`src/rtl/fphub_to_ieee_stream.sv`:
```
// fphub_to_ieee_stream: re-encodes FPHUB results as IEEE-754 words.
// Two-stage valid/ready pipeline with class, flags and inexact count.
module fphub_to_ieee_stream #(
  parameter int M      = 23,
  parameter int E      = 8,
  parameter int EXTEND = 0
) (
  input  logic                clk,
  input  logic                rst,
  input  logic                in_valid,
  output logic                in_ready,
  input  logic [E+M:0]        in_data,
  input  logic                rm,
  output logic                out_valid,
  input  logic                out_ready,
  output logic [E+M+EXTEND:0] out_data,
  output logic [1:0]          out_class,
  output logic                out_inexact,
  output logic                out_overflow,
  input  logic                cnt_clear,
  output logic [15:0]         inexact_count
);

  localparam int MO = M + EXTEND;
  localparam bit ROUND = (EXTEND == 0);
  localparam logic [E-1:0] EMAX = '1;
  localparam logic [MO-1:0] QNAN = {1'b1, {(MO-1){1'b0}}};

  typedef enum logic [1:0] {
    C_ZERO = 2'd0,
    C_NORM = 2'd1,
    C_INF  = 2'd2,
    C_NAN  = 2'd3
  } cls_t;

  logic         in_sign;
  logic [E-1:0] in_exp;
  logic [M-1:0] in_frac;
  cls_t         in_cls;
  logic         in_inc;

  assign {in_sign, in_exp, in_frac} = in_data;

  always_comb begin
    in_cls = C_NORM;
    if (in_exp == '0)
      in_cls = C_ZERO;
    else if (in_exp == EMAX)
      in_cls = (&in_frac) ? C_INF : C_NAN;
  end

  // HUB values are ties: RNE rounds up exactly when the kept LSB is odd
  assign in_inc = ROUND && (in_cls == C_NORM) && !rm && in_frac[0];

  logic         s1_valid;
  logic         s1_sign;
  logic         s1_inc;
  logic [E-1:0] s1_exp;
  logic [M-1:0] s1_frac;
  cls_t         s1_cls;
  logic         s2_load;

  assign s2_load  = !out_valid || out_ready;
  assign in_ready = !s1_valid || s2_load;

  always_ff @(posedge clk) begin
    if (rst) begin
      s1_valid <= 1'b0;
      s1_sign  <= 1'b0;
      s1_inc   <= 1'b0;
      s1_exp   <= '0;
      s1_frac  <= '0;
      s1_cls   <= C_ZERO;
    end else if (in_ready) begin
      s1_valid <= in_valid;
      if (in_valid) begin
        s1_sign <= in_sign;
        s1_inc  <= in_inc;
        s1_exp  <= in_exp;
        s1_frac <= in_frac;
        s1_cls  <= in_cls;
      end
    end
  end

  logic [M:0]    sum;
  logic [E-1:0]  exp_r;
  logic          ovf;
  logic [MO-1:0] frac_n;

  assign sum   = {1'b0, s1_frac} + {{M{1'b0}}, s1_inc};
  assign exp_r = s1_exp + {{(E-1){1'b0}}, sum[M]};
  assign ovf   = sum[M] && (exp_r == EMAX);

  generate
    if (EXTEND == 1) begin : g_ext
      assign frac_n = {s1_frac, 1'b1};
    end else begin : g_rnd
      assign frac_n = sum[M-1:0];
    end
  endgenerate

  logic [E+MO:0] d_data;
  logic [1:0]    d_cls;
  logic          d_inex;
  logic          d_ovf;

  always_comb begin
    d_data = {s1_sign, exp_r, frac_n};
    d_cls  = C_NORM;
    d_inex = ROUND;
    d_ovf  = 1'b0;
    unique case (s1_cls)
      C_ZERO: begin
        d_data = {s1_sign, {E{1'b0}}, {MO{1'b0}}};
        d_cls  = C_ZERO;
        d_inex = 1'b0;
      end
      C_INF: begin
        d_data = {s1_sign, EMAX, {MO{1'b0}}};
        d_cls  = C_INF;
        d_inex = 1'b0;
      end
      C_NAN: begin
        d_data = {1'b0, EMAX, QNAN};
        d_cls  = C_NAN;
        d_inex = 1'b0;
      end
      C_NORM: begin
        if (ovf) begin
          d_data = {s1_sign, EMAX, {MO{1'b0}}};
          d_cls  = C_INF;
          d_ovf  = 1'b1;
        end
      end
    endcase
  end

  always_ff @(posedge clk) begin
    if (rst) begin
      out_valid    <= 1'b0;
      out_data     <= '0;
      out_class    <= 2'd0;
      out_inexact  <= 1'b0;
      out_overflow <= 1'b0;
    end else if (s2_load) begin
      out_valid <= s1_valid;
      if (s1_valid) begin
        out_data     <= d_data;
        out_class    <= d_cls;
        out_inexact  <= d_inex;
        out_overflow <= d_ovf;
      end
    end
  end

  always_ff @(posedge clk) begin
    if (rst || cnt_clear)
      inexact_count <= '0;
    else if (out_valid && out_ready && out_inexact && !(&inexact_count))
      inexact_count <= inexact_count + 16'd1;
  end

endmodule

```
`config.mk`:
```
export PLATFORM = asap7
export DESIGN_NAME = fphub_to_ieee_stream
export DESIGN_NICKNAME = d
export VERILOG_FILES = /design/src/rtl/fphub_to_ieee_stream.sv
export SDC_FILE = /design/constraint.sdc
export NUM_CORES = 1
export LEC_CHECK = 0
export BUFFER_PORTS_ARGS = -buffer_cell BUFx3_ASAP7_75t_R
export CORE_MARGIN = 1
export CORE_UTILIZATION = 57
export CORNER = WC
export CTS_CLUSTER_DIAMETER = 40
export CTS_CLUSTER_SIZE = 25
export DETAILED_ROUTE_END_ITERATION = 6
export PLACE_DENSITY = 0.88
export SLEW_MARGIN = 20
export SYNTH_ARGS = -nofsm -noshare
export SYNTH_HDL_FRONTEND = slang
export SYNTH_SLANG_ARGS = --single-unit
export TNS_END_PERCENT = 5
```
`constraint.sdc`:
```
# times in ps, capacitances in fF
create_clock -name clk -period 666 [get_ports clk]
set_input_delay 33.3 -clock clk [delete_from_list [all_inputs] [get_ports clk]]
set_output_delay 33.3 -clock clk [all_outputs]
set_load 10 [all_outputs]
```
==> impl_metrics.json, run 1 <==
{
  "cap_viol_max_count": 0,
  "synth_seq_cells": 89,
  "min_path_cells": 3,
  "ys_top_cells_by_area": "DFFHQNx1, BUFx2, OA211x2",
  "worst_slack_ps": 116,
  "dp_cells": 619,
  "path_cells": "OR4x1 > OR4x1 > OR4x1 > OA21x2 > OR5x1 > AOI221x1",
  "ant_nets": 0,
  "yosysTopAreaCellShare_pct": 39.9,
  "placed_area_um2": 70.2,
  "clk_pin_slew_ps": 41,
  "drive_gt1_share_pct": 43.2,
  "rsz0062_at_grt": "false",
  "cp_num_buf_inv": 0,
  "fillers": 548,
  "status": "finished clean",
  "fp-row-count": 39,
  "required_ps": 736,
  "design_area_um2": 74.9,
  "pin_count": 92,
  "wl_m3_um": 604,
  "grt_pass1_vias": 4279,
  "maxSlewHeadroom_pct": 27.6,
  "viasPerCell": 7.09,
  "fin_crit_sh_pct": 82.6,
  "finalSetupViolations": 0,
  "routed-via-count": 4755,
  "groute.usage.overall_pct": 9.37,
  "clockBufferDepth": 2,
  "synth.net_count": 556,
  "syn-cell-area_um2": 65.0,
  "drt-wirelength-per-cell_um": 1.83,
  "final_max_slew_viol_count": 0,
  "fp.dieH_um": 12.7,
  "crit_path_max_incr_delay_ps": 113,
  "syn_inst": 518,
  "fin_worst_skew_ps": 7.60,
  "leakage_nw": 988,
  "async_flop_share_pct": 0,
  "clock_tree.root_cell": "BUFx4",
  "synth_warnings": 1,
  "drt_iter0_markers": 108,
  "syn2layout_area_growth_pct": 15.3,
  "wl_m2_um": 469,
  "numCtsBuffers": 9,
  "endpoint_kind": "flop",
  "cts_tree": "done",
  "worstSetupPathType": "reg -> reg",
  "grt_max_degree": 61,
  "cp.arrival_ps": 621,
  "cp-start-kind": "flop",
  "fp.dieW_um": 12.7,
  "rr_worst_depth": 6,
  "gp_congestion": 0.560,
  "routed_wl_mm": 1.23,
  "critPathSlowestCell": "DFFHQNx1",
  "gr-total-overflow": 0,
  "dieArea_um2": 161,
  "tightest_slew_ps": 232,
  "h-tree-depth": 3,
  "synth_flop_cell": "DFFHQNx1",
  "grt_pass1_wl_mm": 2.01,
  "vdd_drop_max_mv": 1.79,
  "synthTopCellsByCount": "DFFHQNx1, BUFx2, INVx1",
  "cpLargestDelayFamily": "simple AND/OR/NAND/NOR gates",
  "power_density_mw_per_mm2": 3460,
  "instances_no_fill": 671,
  "cts_setup_buffers": 0,
  "seqCellArea_um2": 26.0,
  "antenna_cells": 0,
  "synth_most_common_cell": "DFFHQNx1",
  "dp_hpwl_um": 924,
  "start_util_pct": 58.0,
  "synth_top_area_cell": "DFFHQNx1",
  "dr_wl_m4_um": 113,
  "max_freq_mhz": 1820,
  "highest_layer": "M6",
  "clk_latency_ps": 96,
  "drt_pass1_iterations": 4,
  "synth_cell_types": 30,
  "fin_setup_tns_ps": 0,
  "place_ws_ps": 125,
  "avgSynthCellArea_um2": 0.125,
  "fin_crit_ps": 550,
  "path_depth": 6,
  "finalHoldViolCount": 0,
  "cp_common_cell": "OR4x1",
  "cts_sinks": 89,
  "drcViolationCount": 0,
  "final_net_count": 627,
  "fp.coreArea_um2": 112,
  "seq_area_frac_synth_pct": 39.9,
  "holdCritPathClass": "in -> reg",
  "portBuffers": 91,
  "multi_input_area_um2": 30.9,
  "critPathMaxFanout": 7
}
## area by class of cell
type / count / share of cell area [%]
clock inverter: 3 / 0.292
timing repair buffer: 130 / 14.5
multi-input combinational: 293 / 41.3
tap: 78 / 3.04
sequential: 89 / 34.6
clock buffer: 12 / 2.35
inverter: 66 / 3.89
## per-stage QoR
stage | util (%) | hold WS [ps] | total power (W)
2_1_floorplan | - | 40.8 | 0.000173
4_1_cts | 66.9 | 4.72 | 0.000259
3_5_place_dp | 62.7 | 77.7 | 0.000178
5_1_grt | 66.9 | 2.86 | 0.000265
6_report | 66.9 | 6.88 | 0.000260
3_3_place_gp | 62.7 | 77.0 | 0.000178
## cells in the final DEF, fill, tap and decap left out, types with 15 or more instances in the layout
cell,Yosys,final
BUFx3,2,91
DFFHQNx1,89,89
INVx1,66,65
NAND2x1,40,40
OA211x2,39,39
BUFx2,67,38
OR3x1,29,29
AND2x2,27,27
OR4x1,20,20
OAI21x1,17,17
AO32x1,16,16
NOR2x1,15,15
## layer usage
metal / vias to the layer above / GRT usage [%]
M1: 1870 / -
M7: - / 0
M4: 59 / 2.75
M3: 309 / 18.4
M2: 2515 / 21.7
M5: 2 / 3.04
M6: 0 / 0
## worst min-delay path: stages
cell     delay (ps)
BUFx2            23
BUFx3            24
OA211x2          46
## sequential cells by signal, summed over array words and instances, names as in the netlist, 2 cells and up
signal and cells:
s1_exp 8, out_class 2, out_data 32, s1_cls 2
s1_frac 23, inexact_count 16
## where the power goes
| group | leakage, nW | internal [W] | switching (W) | total (W) |
|---|---|---|---|---|
| Clock | 36.4 | 0.0000421 | 0.0000411 | 0.0000833 |
| Combinational | 713 | 0.0000191 | 0.0000205 | 0.0000404 |
| Sequential | 238 | 0.000130 | 0.00000598 | 0.000136 |
| Total | 988 | 0.000191 | 0.0000677 | 0.000260 |
## kinds of logic after synthesis
family	after synthesis	share of synthesized area [%]
AOI/OAI and AO/OA	105	18.8
xor gates and xnor gates	22	5.45
buffers and inverters	136	12.5
DFF	89	39.9
and+or+nand+nor	166	23.3
## final timing paths
| kind | start | endpoint | slack, ps |
|---|---|---|---|
| hold reg to reg | out_overflow | out_overflow | 79 |
| setup reg to reg | s1_frac[11] | out_class[1] | 116 |
| hold / removal | in_data[31] | s1_sign | 7 |
| setup / recovery | s1_frac[11] | out_class[1] | 116 |
## timing repair
item,4_1_cts,5_1_grt
resized for setup,0,0
hold buffers,37,0
endpoints found under the hold margin,41,0
(Power assumes the default switching activity.)
==> inputs of run 2 (changes only) <==
==> constraint.sdc (replaced) <==
# times in ps, capacitances in fF
create_clock -name clk -period 575 [get_ports clk]
set_input_delay 28.75 -clock clk [delete_from_list [all_inputs] [get_ports clk]]
set_output_delay 28.75 -clock clk [all_outputs]
set_load 10 [all_outputs]
==> run 2 against run 1 <==
  * Register-to-register slack lost 84 ps
  * Highest routed layer is now M5
  * Largest cell class unchanged
  * Worst hold slack lost 2.7 ps
  * Wire length grew 7.0%
==> impl_metrics.json, run 2 (synthesis gave the netlist of run 1 again) <==
{
  "status": "finished clean",
  "drt_iter0_markers": 161,
  "cp-start-kind": "flop",
  "finalSetupViolations": 0,
  "dr_wl_m4_um": 132,
  "routed-via-count": 4955,
  "holdCritPathClass": "in -> reg",
  "fp.dieW_um": 12.7,
  "fp.coreArea_um2": 112,
  "worstSetupPathType": "reg -> reg",
  "gp_congestion": 0.562,
  "tightest_slew_ps": 226,
  "top_regs": "out_data (32), s1_frac (23), inexact_count (16)",
  "drcViolationCount": 0,
  "cp.arrival_ps": 614,
  "fin_crit_ps": 544,
  "final_max_slew_viol_count": 0,
  "clk_latency_ps": 97,
  "portBuffers": 91,
  "required_ps": 645,
  "cts_setup_buffers": 0,
  "clk_pin_slew_ps": 43,
  "grt_pass1_vias": 4406,
  "start_util_pct": 58.0,
  "dieArea_um2": 161,
  "maxSlewHeadroom_pct": 29.3,
  "grt_pass1_wl_mm": 2.06,
  "cap_viol_max_count": 0,
  "routed_wl_mm": 1.32,
  "endpoint_kind": "flop",
  "rsz0062_at_grt": "false",
  "critPathSlowestCell": "DFFHQNx1",
  "drt-wirelength-per-cell_um": 1.85,
  "clock_tree.root_cell": "BUFx4",
  "fp.dieH_um": 12.7,
  "final_cell_mix": "BUFx3, DFFHQNx1, BUFx2",
  "max_freq_mhz": 1840,
  "h-tree-depth": 3,
  "top_register": "out_data",
  "vdd_drop_max_mv": 1.74,
  "fin_setup_tns_ps": 0,
  "clockBufferDepth": 2,
  "final_common_cell": "BUFx3",
  "cts_tree": "done",
  "pin_count": 92,
  "fin_worst_skew_ps": 7.85,
  "cp_common_cell": "OR4x1",
  "fin_crit_sh_pct": 94.6,
  "cts_sinks": 89,
  "cpLargestDelayFamily": "simple AND/OR/NAND/NOR gates",
  "crit_path_max_incr_delay_ps": 108,
  "final_net_count": 666,
  "path_cells": "OR4x1 > OR4x1 > OR4x1 > OA21x2 > OR5x1 > AOI221x1",
  "grt_max_degree": 29,
  "critPathMaxFanout": 7,
  "wl_m2_um": 495,
  "groute.usage.overall_pct": 9.66,
  "leakage_nw": 1020,
  "syn2layout_area_growth_pct": 19.6,
  "drive_gt1_share_pct": 46.8,
  "fp-row-count": 39,
  "wl_m3_um": 644,
  "dp_hpwl_um": 970,
  "holdWs_ps": 4.16,
  "numCtsBuffers": 9,
  "antenna_cells": 0,
  "finalHoldViolCount": 0,
  "cp_num_buf_inv": 0,
  "ant_nets": 0,
  "viasPerCell": 6.97,
  "power_density_mw_per_mm2": 3750,
  "largest_register_ffs": 32,
  "gr-total-overflow": 0,
  "drt_pass1_iterations": 4
}
## run 2: changes by cell type in the layout (fill, tap and decap cells not counted)
cell    before  now
BUFx2       38   72
BUFx24       1    0
BUFx3       91   92
BUFx5        0    1
BUFx6f       1    3
INVx2        0    1
INVx5        0    2
## run 2: through the flow
stage / std cells / util (%) / worst slack (ps) / instance area, um^2 / total power [W]
after global routing: 711 / 69.4 / 21.6 / 77.7 / 0.000298
after floorplan: 518 / - / 49.4 / 65.0 / 0.000200
after CTS: 688 / 67.9 / 36.9 / 76.1 / 0.000289
after global placement: 631 / 63.5 / 54.9 / 71.2 / 0.000207
final: 711 / 69.4 / 31.2 / 77.7 / 0.000291
after detailed placement: 634 / 64.0 / 46.4 / 71.7 / 0.000208
## run 2: worst paths after layout
kind,start,end,slack [ps],cells after the start
min,in_data[11],s1_frac[11],4,3
max reg2reg,s1_frac[12],out_class[1],31,6
max,s1_frac[12],out_class[1],31,6
min reg2reg,out_overflow,out_overflow,81,1
## run 2: repair_timing
item | CTS | global route
hold buffers | 38 | 23
resized for setup | 0 | 0
hold endpoints to repair | 41 | 24
## run 2: cell type report
| class | count | area [um^2] |
|---|---|---|
| repair buffers | 169 | 14.1 |
| multi-input cells | 293 | 30.9 |
| flip-flops and latches | 89 | 26.0 |
| fillers | 510 | 34.3 |
| clock buffers | 10 | 1.12 |
| well taps | 78 | 2.27 |
| clock inverters | 6 | 0.496 |
| inverters | 66 | 2.90 |
## run 2: worst min-delay path: stages
cell	delay (ps)
BUFx2	23
BUFx3	26
OA211x2	47
## run 2: power breakdown
group | leakage [nW] | internal [W] | switching [W]
logic | 759 | 0.0000254 | 0.0000261
registers | 238 | 0.000150 | 0.00000583
clock network | 26.9 | 0.0000319 | 0.0000510
total | 1020 | 0.000207 | 0.0000829
## run 2: per-layer routing
metal / track usage (%) / share of wire [%] / vias up
M2: 22.8 / 38 / 2624
M7: 0 / 0 / -
M3: 18.6 / 49 / 327
M1: - / - / 1950
M5: 3.50 / 3.4 / 0
M4: 2.55 / 10 / 54
M6: 0 / 0 / 0
